File: src/rtl/mips_pkg.sv
// mips_pkg: shared loader state encoding and sizing constants
package mips_pkg;
  typedef enum logic [2:0] {S_CNT_HI, S_CNT_LO, S_DATA, S_CSUM, S_DONE, S_ERR} loader_state_t;
  localparam int LDR_CNT_W = 16;
  localparam int WORD_BYTES = 4;
endpackage

File: src/rtl/imem_byte_packer.sv
// imem_byte_packer: assembles accepted bytes MSB-first into 32-bit words
module imem_byte_packer
  import mips_pkg::*;
(
  input  logic        clk,
  input  logic        rst_n,
  input  logic        acc,
  input  logic [7:0]  byte_in,
  output logic        word_valid,
  output logic [31:0] word
);
  logic [1:0] byte_idx_q, byte_idx_d;
  logic [23:0] sr_q, sr_d;
  always_comb begin
    byte_idx_d = acc ? byte_idx_q + 2'd1 : byte_idx_q;
    sr_d = acc ? {sr_q[15:0], byte_in} : sr_q;
    word_valid = acc && byte_idx_q == 2'(WORD_BYTES - 1);
    word = {sr_q, byte_in};
  end
  always_ff @(posedge clk) begin
    if (!rst_n) begin
      byte_idx_q <= '0;
      sr_q <= '0;
    end else begin
      byte_idx_q <= byte_idx_d;
      sr_q <= sr_d;
    end
  end
endmodule

File: src/rtl/imem_loader.sv
// imem_loader: boot loader streaming a counted word image into imem, core held in reset until done
// Define IMEM_LOADER_CHECKSUM_EN to require a trailing XOR checksum byte.
module imem_loader
  import mips_pkg::*;
#(
  parameter logic [31:0] BASE_ADDR = 32'h0,
  parameter int MAX_WORDS = 256,
  parameter int ADDR_W = 32
) (
  input  logic              clk,
  input  logic              rst_n,
  input  logic              in_valid,
  input  logic [7:0]        in_data,
  output logic              in_ready,
  output logic              imem_we,
  output logic [ADDR_W-1:0] imem_addr,
  output logic [31:0]       imem_wdata,
  output logic              core_rst_n,
  output logic              load_done,
  output logic              load_err
);
`ifdef IMEM_LOADER_CHECKSUM_EN
  localparam loader_state_t FIN = S_CSUM;
`else
  localparam loader_state_t FIN = S_DONE;
`endif
  localparam logic [ADDR_W-1:0] BASE = ADDR_W'(BASE_ADDR);
  loader_state_t state_q, state_d;
  logic [LDR_CNT_W-1:0] cnt_q, cnt_d, word_idx_q, word_idx_d;
  logic imem_we_q, imem_we_d, core_rst_n_q, core_rst_n_d;
  logic load_done_q, load_done_d, load_err_q, load_err_d;
  logic [ADDR_W-1:0] imem_addr_q, imem_addr_d;
  logic [31:0] imem_wdata_q, imem_wdata_d, word;
  logic acc, pk_acc, word_valid;
  assign in_ready = rst_n && state_q != S_DONE && state_q != S_ERR;
  assign acc = in_valid && in_ready;
  assign pk_acc = acc && state_q == S_DATA;
  imem_byte_packer u_packer (
    .clk(clk), .rst_n(rst_n), .acc(pk_acc), .byte_in(in_data),
    .word_valid(word_valid), .word(word)
  );
`ifdef IMEM_LOADER_CHECKSUM_EN
  logic [7:0] xor_q, xor_d;
  assign xor_d = pk_acc ? xor_q ^ in_data : xor_q;
  always_ff @(posedge clk) xor_q <= !rst_n ? 8'h00 : xor_d;
`endif
  always_comb begin
    state_d = state_q;
    cnt_d = cnt_q;
    word_idx_d = word_idx_q;
    imem_we_d = word_valid;
    imem_addr_d = word_valid ? BASE + ADDR_W'({word_idx_q, 2'b00}) : imem_addr_q;
    imem_wdata_d = word_valid ? word : imem_wdata_q;
    core_rst_n_d = state_q == S_DONE;
    load_done_d = state_q == S_DONE;
    load_err_d = state_q == S_ERR;
    if (acc && state_q == S_CNT_HI) begin
      cnt_d = {in_data, 8'h00};
      state_d = S_CNT_LO;
    end
    if (acc && state_q == S_CNT_LO) begin
      cnt_d = {cnt_q[15:8], in_data};
      state_d = cnt_d == '0 ? FIN : (32'(cnt_d) > 32'(MAX_WORDS) ? S_ERR : S_DATA);
    end
    if (state_q == S_DATA && word_valid) begin
      word_idx_d = word_idx_q + 16'd1;
      state_d = word_idx_q == cnt_q - 16'd1 ? FIN : S_DATA;
    end
`ifdef IMEM_LOADER_CHECKSUM_EN
    if (acc && state_q == S_CSUM) state_d = in_data == xor_q ? S_DONE : S_ERR;
`endif
  end
  always_ff @(posedge clk) begin
    if (!rst_n) begin
      state_q <= S_CNT_HI;
      cnt_q <= '0;
      word_idx_q <= '0;
      imem_we_q <= 1'b0;
      imem_addr_q <= BASE;
      imem_wdata_q <= '0;
      core_rst_n_q <= 1'b0;
      load_done_q <= 1'b0;
      load_err_q <= 1'b0;
    end else begin
      state_q <= state_d;
      cnt_q <= cnt_d;
      word_idx_q <= word_idx_d;
      imem_we_q <= imem_we_d;
      imem_addr_q <= imem_addr_d;
      imem_wdata_q <= imem_wdata_d;
      core_rst_n_q <= core_rst_n_d;
      load_done_q <= load_done_d;
      load_err_q <= load_err_d;
    end
  end
  assign imem_we = imem_we_q;
  assign imem_addr = imem_addr_q;
  assign imem_wdata = imem_wdata_q;
  assign core_rst_n = core_rst_n_q;
  assign load_done = load_done_q;
  assign load_err = load_err_q;
endmodule

File: config.mk
export PLATFORM = ihp-sg13g2
export DESIGN_NAME = imem_loader
export DESIGN_NICKNAME = d
export VERILOG_FILES = /design/src/rtl/mips_pkg.sv /design/src/rtl/imem_byte_packer.sv /design/src/rtl/imem_loader.sv
export SDC_FILE = /design/constraint.sdc
export NUM_CORES = 1
export LEC_CHECK = 0
export BUFFER_PORTS_ARGS = -buffer_cell sg13g2_buf_2
export CORE_MARGIN = 18
export CORE_UTILIZATION = 35
export DETAILED_ROUTE_END_ITERATION = 10
export PLACE_DENSITY = 0.53
export SLEW_MARGIN = 5
export SYNTH_ARGS = -nofsm -noshare
export SYNTH_HDL_FRONTEND = slang
export SYNTH_HIERARCHICAL = 1
export SYNTH_SLANG_ARGS = --single-unit
File: constraint.sdc
create_clock -name clk -period 2.8 [get_ports clk]
set_input_delay 0.14 -clock clk [delete_from_list [all_inputs] [get_ports clk]]
set_output_delay 0.14 -clock clk [all_outputs]
set_load 0.01 [all_outputs]
Word level (Yosys, flattened, before mapping)
Index checks and enable logic that the tools add are counted.
W data, S select, Z words.

storage, ports and cells
  flip-flop bits (word level) = 112
  input bits = 11
  word-level logic and storage cells = 45

cells by class
  eq/ne operators = 8
  bitwise logic cells = 1
  multiplexer cells = 8
  reductions and logical operators = 13
  add/sub/neg operators = 3
  order comparisons = 1

operators by type and width
  operator                 count
  $mux W3                  6
  $add A16 B1 Y16 const B  1
  $eq A16 B16 Y1           1
  $gt A16 B9 Y1 const B    1
  $logic_not A16 Y1        1
  $mux W8                  2
  $sub A16 B1 Y16 const B  1
  $logic_and A1 B1 Y1      8
  $eq A3 B3 Y1 const B     2
  $ne A3 B3 Y1 const B     2
  $eq A3 B1 Y1 const B     1
  $eq A3 B2 Y1 const B     1
  $logic_not A3 Y1         1
  $reduce_bool A3 Y1       1
  $add A2 B1 Y2 const B    1
  $eq A2 B2 Y1 const B     1
  $reduce_and A2 Y1        1
  $reduce_bool A2 Y1       1
  $not A1 Y1               1

Depth between registers and ports, before layout
Gate-level depths: netlist of run 1.

  depth in word-level cells = 8
  mapped depth = 15
  depth with buffers taken out = 9

By module
The synthesis of run 1 kept the hierarchy.

modules (own cells, without submodules)
  module            times used  area an instance (µm²)  cells each
  imem_loader       1           8170.2                  442
  imem_byte_packer  1           2248.0                  96

Least setup slack after synthesis of run 1
Ideal clock, no wire load.

  kind = reg2reg
  start point = reg state_q[0]
  end point = reg word_idx_q[13]
  path buffers = 6
  arrival = 2.001 ns
  data required time = 2.683 ns
  cell stages (with the launch flop) = 15
  clock period less this slack = 2.118 ns
  setup slack = 0.682 ns
  library setup time = 0.117 ns
  cells stage by stage = dfrbpq_1 buf_2 buf_1 nor4_1 buf_16 buf_16 and3_1 buf_2 nor2b_1 and4_1 buf_1 nand2_1 nor4_2 xnor2_1 and2_1

on the way
  cells in the longest elaborated chain, start to end = 7

ends and longest elaborated chain
  element                           line                    text
  start: declaration                imem_loader.sv:28       loader_state_t state_q, state_d;
  start signal: assignment          imem_loader.sv:85       state_q <= state_d;
  $ne A3 B3 Y1                      imem_loader.sv:35       assign in_ready = rst_n && state_q != S_DONE && state_q != S_ERR;
  $logic_and A1 B1 Y1 (2 in a row)  imem_loader.sv:35
  $logic_and A1 B1 Y1               imem_loader.sv:36       assign acc = in_valid && in_ready;
  $logic_and A1 B1 Y1 *             imem_loader.sv:37       assign pk_acc = acc && state_q == S_DATA;
  via pk_acc                        imem_loader.sv:34       logic acc, pk_acc, word_valid;
  $logic_and A1 B1 Y1 *             imem_byte_packer.sv:17  word_valid = acc && byte_idx_q == 2'(WORD_BYTES - 1);
  via imem_we_d                     imem_loader.sv:30       logic imem_we_q, imem_we_d, core_rst_n_q, core_rst_n_d;
  $logic_and A1 B1 Y1 *             imem_loader.sv:65       if (state_q == S_DATA && word_valid) begin
  end signal: assignment            imem_loader.sv:87       word_idx_q <= word_idx_d;
  end: declaration                  imem_loader.sv:29       logic [LDR_CNT_W-1:0] cnt_q, cnt_d, word_idx_q, word_idx_d;

Mark *: on every way through the listed nets, which the timed path passes. The rest lies on a longest branch.
A chain may end at the register's enable or synchronous reset.

Worst setup path in the final report of run 1
  start point = reg state_q[1]
  end point = reg word_idx_q[11]

The elaborated chain is that of the path after synthesis.

==> out/results.ini, run 1 <==
[outcome]
run_status = finished with violations
violations = fanout limit

[yosys]
ys.flop_type = dfrbpq_1
ys_seq_area_share_pct = 52.7
synth_cell_types = 35
synthTopCellsByArea = dfrbpq_1 (53%), mux2_1 (13%), and2_1 (8.8%)
synthDominantCellAreaShare_pct = 52.7
synth_area_um2 = 10400
yosysTopAreaCell = dfrbpq_1
postSynthCellCount = 538
syn_area_per_cell_um2 = 19.4
synth-seq-cells = 112
yosys_warnings = 4

[floorplanning]
num_rows = 45
start_util_pct = 35.6
die_area_um2 = 43500
die_h_um = 209
taps = 0
core_area_um2 = 29200
die_x_um = 209
pin_count = 80

[clock_network]
clk_pin_slew_ns = 0.03
htree_levels = 4
cts_tree = done
cts_buffer_depth = 2
cts_setup_buffers = 0
clock_latency_ns = 0.30
cts_sinks = 112
cts-root-buf = buf_8
ctsHoldBuffers = 0
cts_resized = 0
cts_buffers = 17

[power_and_ir_drop]
power.density_nw_per_um2 = 295
sw_frac_of_total_pct = 14.8
seqPwrFrac_pct = 60.4
peakVddDrop_mv = 2.84
total_power_mw = 3.62
power_frac_comb_pct = 3.7
clkPwrFrac_pct = 35.9
power.switching_uw = 537
p_int_mw = 3.08
p_leak_nw = 1120

[cells_and_area]
n_antenna_cell = 0
fin_cells = 712
layout.nets = 725
drive_gt1_share_pct = 12.9
area_growth_pct = 17.7
fin_util_pct = 41.9
seq_area_um2 = 5490
multi_input_area_um2 = 4220
n_fill_cell = 1758
design_area_um2 = 12300

[timing]
max-slew-margin-rel_pct = 87.6
finalClockSkew_ns = 0.00474
finalSetupViolCount = 0
rsz0062_at_grt = false
worst_hold_slack_ns = 0.0596
slew_violations = 0
hold_violations = 0
fmax_mhz = 510
worstMarginPinSlew_ns = 0.311
timing.final.ws_setup_ns = 0.838
finalCritPeriodShare_pct = 70.1
tns_ns = 0
drv_fanout = 1
post-route-min-period_ns = 1.96

[placement]
placed_cell_area_um2 = 11500
pre_cts_ws_ns = 0.729
portBuffers = 63
placed_cells = 695
routabilityCongestion = 0.506
dp_hpwl_um = 13800

[worst_setup_path]
worstPathMaxFanout = 7
critical_path_class = register to register
worstPathArrival_ns = 2.15
crit_path_end_kind = register
cp_slowest_cell = nand4_1
path_cells = inv_1 -> nor4_1 -> and3_1 -> nor2b_1 -> and4_1 -> nand4_1 -> nor2_1 -> xor2_1 -> and2_1
reg2reg_to = word_idx_q[11]
reg2reg_slack_ns = 0.84
r2r_cells = 9
worst_setup_path_start_kind = register
cp_data_required_time_ns = 2.99
max_stage_delay_ns = 0.32
r2r-start = state_q[1]

[route]
drc = 0
first_pass_iters = 4
metal2_length_um = 9470
dr_wl_metal3_um = 8140
wirelength_um = 17700
drtIter0Drc = 119
vias_per_cell = 5.27
wl_per_cell_um = 24.9
vias = 3752
dr_wl_metal4_um = 121
antenna_left = 0

[global_routing]
gr-total-overflow = 0
grt_pass1_vias = 3988
grt.total_usage_pct = 5.67
antenna_found_initial = 0
grt_first_pass_wirelength_um = 27500
grt_max_degree = 17

[hold_path]
hold_path.class = input port to register
min_from = rst_n
min_to = state_q[0]
whs_path_depth = 3

[job]
max_cap_violations = 0

==> placed cells by master, fill, tap and decap left out, types with 2 or more instances in the layout <==
master	count
a221oi_1	2
o21ai_1	7
mux2_1	74
xor2_1	15
inv_1	10
nor3_1	12
nand4_1	10
a21o_1	2
buf_16	16
a21oi_1	13
or4_1	4
dfrbpq_1	112
nand2_1	11
buf_2	63
mux2_2	7
nand3b_1	3
nor2_1	11
and2_1	101
or2_1	3
nor4_2	3
nand3_1	6
xnor2_1	17
buf_1	34
and3_1	11
tiehi	112
and4_1	2
tielo	16
nand2b_1	3
nor4_1	4
nor2b_1	23
==> per-layer routing <==
layer	track usage (%)	part of all wire (%)
Metal3	9.63	46
Metal5	0	0
Metal2	13.4	53
Metal4	0	0.68
==> worst max path at each step <==
stage	startpoint	to	slack, ns	depth (start not counted)
global placement	rst_n	imem_wdata[17]	0.87	9
CTS	state_q[1]	imem_wdata[24]	0.80	8
floorplan	state_q[0]	word_idx_q[13]	0.68	14
finish	state_q[1]	word_idx_q[11]	0.84	9
detailed placement	rst_n	imem_wdata[24]	0.73	9
global route	state_q[1]	imem_wdata[16]	0.62	8
==> layout make-up <==
cell class / count / area share [%]
clock buffer: 17 / 6.11
inverter: 10 / 0.444
multi-input combinational: 348 / 34.4
sequential: 112 / 44.7
tie: 128 / 7.58
timing repair buffer: 97 / 6.67
==> power groups by stage <==
stage	logic [mW]	registers, mW	clock network, mW
after global routing	0.151	2.19	1.39
final	0.133	2.19	1.30
after global placement	0.129	2.21	0
after CTS	0.131	2.19	1.33
after floorplan	0.106	2.20	0
after detailed placement	0.130	2.21	0
==> worst max-delay path: cells and delay by family, from the launching register on <==
family	cells	cell delay, ns
xor gates and xnor gates	1	0.15
buffers and inverters	1	0.05
DFF	1	0.21
and+or+nand+nor	7	1.44
==> state kept, by name (all words and copies together), names as in the netlist, 2 cells and up <==
| name | count |
|---|---|
| imem_wdata | 32 |
| u_packer/sr_q | 24 |
| cnt_q | 16 |
| imem_addr | 16 |
| word_idx_q | 16 |
| state_q | 3 |
| u_packer/byte_idx_q | 2 |
==> cell families (layout without fill, tap and decap cells) <==
logic type	count (synthesis)	count (layout)	share of synthesized area, %
AO/OA/AOI/OAI	25	25	2.37
other	3	128	0.209
buffers and inverters	75	124	6.58
multiplexers	81	81	14.2
AND/OR/NAND/NOR	210	210	19.5
XOR/XNOR	32	32	4.46
flip-flops	112	112	52.7
==> cell usage after synthesis, types with 2 or more instances <==
| master | number |
|---|---|
| buf_8 | 2 |
| nor4_2 | 3 |
| and3_1 | 11 |
| and2_1 | 101 |
| dfrbpq_1 | 112 |
| mux2_1 | 74 |
| and4_1 | 2 |
| a21oi_1 | 13 |
| nor2_1 | 11 |
| nor2b_1 | 23 |
| buf_16 | 3 |
| or2_1 | 3 |
| buf_1 | 53 |
| mux2_2 | 7 |
| xor2_1 | 15 |
| or4_1 | 4 |
| nand3b_1 | 3 |
| nand2b_1 | 3 |
| buf_2 | 7 |
| nor3_1 | 12 |
| a221oi_1 | 2 |
| nand2_1 | 11 |
| nand4_1 | 10 |
| a21o_1 | 2 |
| nand3_1 | 6 |
| xnor2_1 | 17 |
| nor4_1 | 4 |
| inv_1 | 10 |
| o21ai_1 | 7 |
| tiehi | 2 |
(Power assumes the default switching activity.)
==> run 2: changes to the inputs <==
==> constraint.sdc (replaced) <==
create_clock -name clk -period 1.9 [get_ports clk]
set_input_delay 0.095 -clock clk [delete_from_list [all_inputs] [get_ports clk]]
set_output_delay 0.095 -clock clk [all_outputs]
set_load 0.01 [all_outputs]
==> run 2 against run 1 <==
The flow still finishes with violations (fanout limit). Via count is essentially flat. Non-clock buffer count grew 4. Power grew 48%. Combinational power up 50%. Critical path type is now input port to register. Setup slack got worse by 0.68 ns. Sequential share of layout area is 0.30 points lower. Final area grew 0.68%. Sequential power increased by 47%. Highest routed layer is now Metal5. Clock skew fell by 0.00077 ns. Utilization up 0.29 points. Largest power group unchanged. First-iteration DRC count rose by 21%.
==> out/results.ini, run 2 (same netlist as run 1, synthesis figures left out) <==
[outcome]
run_status = finished with violations
violations = fanout limit

[placement]
pre_cts_ws_ns = 0.103
dp_hpwl_um = 13900
routabilityCongestion = 0.513
portBuffers = 63
placed_cells = 696
placed_cell_area_um2 = 11600

[timing]
drv_fanout = 1
hold_violations = 0
max-slew-margin-rel_pct = 81.2
slew_violations = 0
rsz0062_at_grt = false
fmax_mhz = 573
tns_ns = 0
worstMarginPinSlew_ns = 0.470
timing.final.ws_setup_ns = 0.155
finalSetupViolCount = 0
finalCritPeriodShare_pct = 91.8
finalClockSkew_ns = 0.00396
post-route-min-period_ns = 1.74

[cells_and_area]
design_area_um2 = 12300
drive_gt1_share_pct = 14.0
fin_cells = 716
layout_common_cells = dfrbpq_1 (112), tiehi (112), and2_1 (101), mux2_1 (74), buf_2 (66)
layout.nets = 729
area_growth_pct = 18.5
largest_register_ffs = 32
n_antenna_cell = 0

[clock_network]
cts_tree = done
htree_levels = 4
cts_sinks = 112
clock_latency_ns = 0.30
clk_pin_slew_ns = 0.03
cts_buffer_depth = 2
cts_buffers = 17
cts-root-buf = buf_8

[worst_setup_path]
cp-startpoint = rst_n
max_stage_delay_ns = 0.34
cp_data_required_time_ns = 2.09
worst_path_dominant_cell_family = buffers and inverters
crit_cells = 10
worstPathMaxFanout = 8
worst_setup_path_start_kind = input port
path_buf_inv = 5
worstPathArrival_ns = 1.93
critical_path_class = input port to register
path_cells = dlygate4sd3_1 -> buf_2 -> nand2_1 -> nor4_2 -> and3_1 -> buf_1 -> buf_2 -> buf_1 -> mux2_1 -> and2_1
r2r_cells = 8
crit_path_end_kind = register
reg2reg_slack_ns = 0.22
r2r-start = state_q[1]
setup.worst_path.end = imem_wdata[31]
reg2reg_to = imem_wdata[31]
cp_slowest_cell = dlygate4sd3_1

[route]
vias_per_cell = 5.24
antenna_left = 0
first_pass_iters = 4
drtIter0Drc = 144
wl_per_cell_um = 25.0
vias = 3749
drc = 0
wirelength_um = 17900

[floorplanning]
pin_count = 80
die_x_um = 209
taps = 0
core_area_um2 = 29200
start_util_pct = 35.6
num_rows = 45
die_area_um2 = 43500
die_h_um = 209

[hold_path]
min_from = in_data[4]
hold_path.class = input port to register

[power_and_ir_drop]
seqPwrFrac_pct = 60.3
peakVddDrop_mv = 5.55
power.density_nw_per_um2 = 433
p_leak_nw = 1120
p_int_mw = 4.55
sw_frac_of_total_pct = 14.9
power.switching_uw = 798
power_frac_comb_pct = 3.7
clkPwrFrac_pct = 35.9

[global_routing]
antenna_found_initial = 0
grt_max_degree = 17
gr-total-overflow = 0
grt.total_usage_pct = 5.75
grt_first_pass_wirelength_um = 27900
grt_pass1_vias = 4017

[job]
max_cap_violations = 0

[run 2: cell count changes in the layout (fill, tap and decap cells not counted), sizes merged]
| cell | delta |
|---|---|
| buf | +3 |
| dlygate4sd3 | +1 |
[run 2: area by class of cell]
| type | count | area, um^2 |
|---|---|---|
| Clock buffer | 17 | 749 |
| Fill cell | 1777 | 16900 |
| Inverter | 10 | 54.4 |
| Multi-Input combinational cell | 348 | 4260 |
| Sequential cell | 112 | 5490 |
| Tie cell | 128 | 929 |
| Timing Repair Buffer | 101 | 869 |
[run 2: worst min path at each step]
stage	cells after the start	to
floorplan	3	cnt_q[0]
global placement	2	imem_wdata[13]
detailed placement	2	u_packer/sr_q[5]
CTS	4	cnt_q[4]
global route	4	cnt_q[2]
finish	4	cnt_q[4]
[run 2: timing repair]
| action | 4_1_cts | 5_1_grt |
|---|---|---|
| hold endpoints to repair | 4 | 0 |
| resized for setup | 0 | 3 |
| hold buffers | 1 | 0 |
| setup buffers | 0 | 2 |
| endpoints found under the setup margin | 0 | 27 |
[run 2: routing by layer]
layer	vias up	track usage (%)	routed length, um
Metal3	22	9.34	8030
Metal4	3	0	126
Metal5	-	0	13
Metal2	1623	14.1	9710
Metal1	2101	-	-
[run 2: power groups by stage]
| stage | Combinational (mW) | Sequential (mW) | Clock [mW] |
|---|---|---|---|
| 6_report | 0.199 | 3.23 | 1.92 |
| 5_1_grt | 0.227 | 3.22 | 2.05 |
| 4_1_cts | 0.199 | 3.22 | 1.98 |
| 3_5_place_dp | 0.196 | 3.26 | 0 |
| 3_3_place_gp | 0.193 | 3.26 | 0 |
| 2_1_floorplan | 0.158 | 3.25 | 0 |
[run 2: worst register-to-register path, stage by stage (launching register included)]
cell	delay (ns)
dfrbpq_1	0.22
inv_1	0.06
nor4_2	0.15
and3_1	0.16
buf_1	0.24
buf_2	0.23
buf_1	0.23
mux2_1	0.21
and2_1	0.07
[run 2: through the flow]
stage / utilization, % / hold slack (ns) / power (mW)
floorplan: - / 0.254 / 3.41
global placement: 39.5 / 0.305 / 3.45
detailed placement: 39.5 / 0.310 / 3.45
CTS: 42.1 / 0.0789 / 5.40
global route: 42.2 / 0.0897 / 5.51
finish: 42.2 / 0.0876 / 5.34
==> run 3: changes to the inputs <==
--- a/config.mk
+++ b/config.mk
@@ -6,10 +6,13 @@
 export NUM_CORES = 1
 export LEC_CHECK = 0
 export BUFFER_PORTS_ARGS = -buffer_cell sg13g2_buf_2
+export CELL_PAD_IN_SITES_DETAIL_PLACEMENT = 0
+export CELL_PAD_IN_SITES_GLOBAL_PLACEMENT = 1
 export CORE_MARGIN = 18
 export CORE_UTILIZATION = 35
 export DETAILED_ROUTE_END_ITERATION = 10
-export PLACE_DENSITY = 0.53
+export GPL_ROUTABILITY_DRIVEN = 1
+export PLACE_DENSITY = 0.62
 export SLEW_MARGIN = 5
 export SYNTH_ARGS = -nofsm -noshare
 export SYNTH_HDL_FRONTEND = slang
==> run 3 against run 2 <==
The flow still finishes with violations (fanout limit). Cell count increased by 0.14%. Count of clock-buffer cells in the layout unchanged. Setup slack improved by 0.047 ns. Sequential cell count unchanged. Critical path type is now register to register. Largest power group unchanged.
==> out/results.ini, run 3 (same netlist as run 1, synthesis figures left out) <==
[worst_setup_path]
r2r-start = state_q[2]
r2r_cells = 8
worst_path_dominant_cell_family = simple AND/OR/NAND/NOR gates
cp_data_required_time_ns = 2.09
crit_cells = 8
path_buf_inv = 0
worstPathArrival_ns = 1.88
critical_path_class = register to register
cp_slowest_cell = nand4_1
path_cells = nor4_2 -> and3_1 -> nor2b_1 -> and4_1 -> nand4_1 -> nor3_2 -> xor2_1 -> and2_1
reg2reg_to = word_idx_q[9]
worst_setup_path_start_kind = register
max_stage_delay_ns = 0.31
reg2reg_slack_ns = 0.20
crit_path_end_kind = register
worstPathMaxFanout = 5

[job]
max_cap_violations = 0

[global_routing]
grt_max_degree = 17
grt.total_usage_pct = 5.74
use_metal3_pct = 9.70
grtUsagemetal2_pct = 13.6
grt_first_pass_wirelength_um = 27800
antenna_found_initial = 0
top_usage_layer = Metal2
metal4_usage_pct = 0
grt_pass1_vias = 4155
gr-total-overflow = 0

[power_and_ir_drop]
peakVddDrop_mv = 4.05
total_power_mw = 5.33
power.density_nw_per_um2 = 432
p_leak_nw = 1120

[route]
dr_wl_metal4_um = 85
drtIter0Drc = 115
wirelength_um = 17700
drc = 0
first_pass_iters = 4
wl_per_cell_um = 24.7
antenna_left = 0
vias_per_cell = 5.22
metal2_length_um = 9400
dr_wl_metal3_um = 8250
vias = 3742

[floorplanning]
num_rows = 45
start_util_pct = 35.6
die_area_um2 = 43500
pin_count = 80
die_h_um = 209
die_x_um = 209
core_area_um2 = 29200
taps = 0

[timing]
hold_violations = 0
worstMarginPinSlew_ns = 0.301
finalCritPeriodShare_pct = 89.3
max-slew-margin-rel_pct = 88.0
tns_ns = 0
drv_fanout = 1
finalSetupViolCount = 0
post-route-min-period_ns = 1.70
fmax_mhz = 589
rsz0062_at_grt = false
slew_violations = 0
finalClockSkew_ns = 0.00250

[placement]
routabilityCongestion = 0.510
dp_hpwl_um = 13900
portBuffers = 63

[clock_network]
cts_buffers = 17
cts_tree = done
clock_latency_ns = 0.30
clk_pin_slew_ns = 0.03
cts_setup_buffers = 0
cts_resized = 0
cts-root-buf = buf_8
cts_buffer_depth = 2
htree_levels = 4
ctsHoldBuffers = 0
cts_sinks = 112

[cells_and_area]
n_antenna_cell = 0
fin_util_pct = 42.2
area_growth_pct = 18.4
drive_gt1_share_pct = 13.4
layout_common_cells = dfrbpq_1 (112), tiehi (112), and2_1 (101), mux2_1 (74), buf_2 (63)
largest_register_ffs = 32
layout.nets = 730
n_fill_cell = 1758

[outcome]
run_status = finished with violations
violations = fanout limit

[hold_path]
whs_path_depth = 4
min_from = in_data[4]
hold_path.class = input port to register
min_to = cnt_q[4]

[run 3: cell types whose count changed in the layout (fill, tap and decap cells not counted), sizes merged]
cell / before / now
buf: 117 / 119
dlygate4sd3: 1 / 0
[run 3: worst max path at each step]
| stage | startpoint | endpoint | slack, ns |
|---|---|---|---|
| after CTS | state_q[2] | imem_addr[11] | 0.15 |
| after detailed placement | rst_n | imem_addr[11] | 0.14 |
| final | state_q[2] | word_idx_q[9] | 0.20 |
| after global placement | rst_n | imem_addr[9] | 0.20 |
| after floorplan | state_q[0] | word_idx_q[11] | 0.0004 |
| after global routing | state_q[2] | imem_addr[11] | 0.01 |
[run 3: cell type report]
class / count / area (um^2) / area share, %
repair buffers: 102 / 855 / 6.93
flip-flops and latches: 112 / 5490 / 44.5
multi-input cells: 348 / 4260 / 34.5
inverters: 10 / 54.4 / 0.441
tie cells: 128 / 929 / 7.53
clock buffers: 17 / 749 / 6.08
[run 3: metal layers]
layer	share of wire [%]	vias to the layer above
Metal1	-	2096
Metal2	53	1625
Metal3	47	21
Metal5	0	-
Metal4	0.48	0
[run 3: tightest hold or removal path: cells and delay by family]
kind,cells,cell delay (ns)
compound gates,1,0.04
simple gates,2,0.12
buf+inv,1,0.10
[run 3: report_power, final]
part           switching (mW)  internal, mW
Clock                   0.647          1.26
Combinational           0.126        0.0730
Sequential             0.0119          3.21
[run 3: per-stage QoR]
step	worst slack, ns	instance area [um^2]	hold WS (ns)	std cells
floorplan	0.000362	11400	0.254	663
global placement	0.204	11600	0.325	700
detailed placement	0.143	11600	0.323	700
CTS	0.150	12300	0.0726	717
global route	0.0119	12300	0.0757	717
finish	0.203	12300	0.0795	717
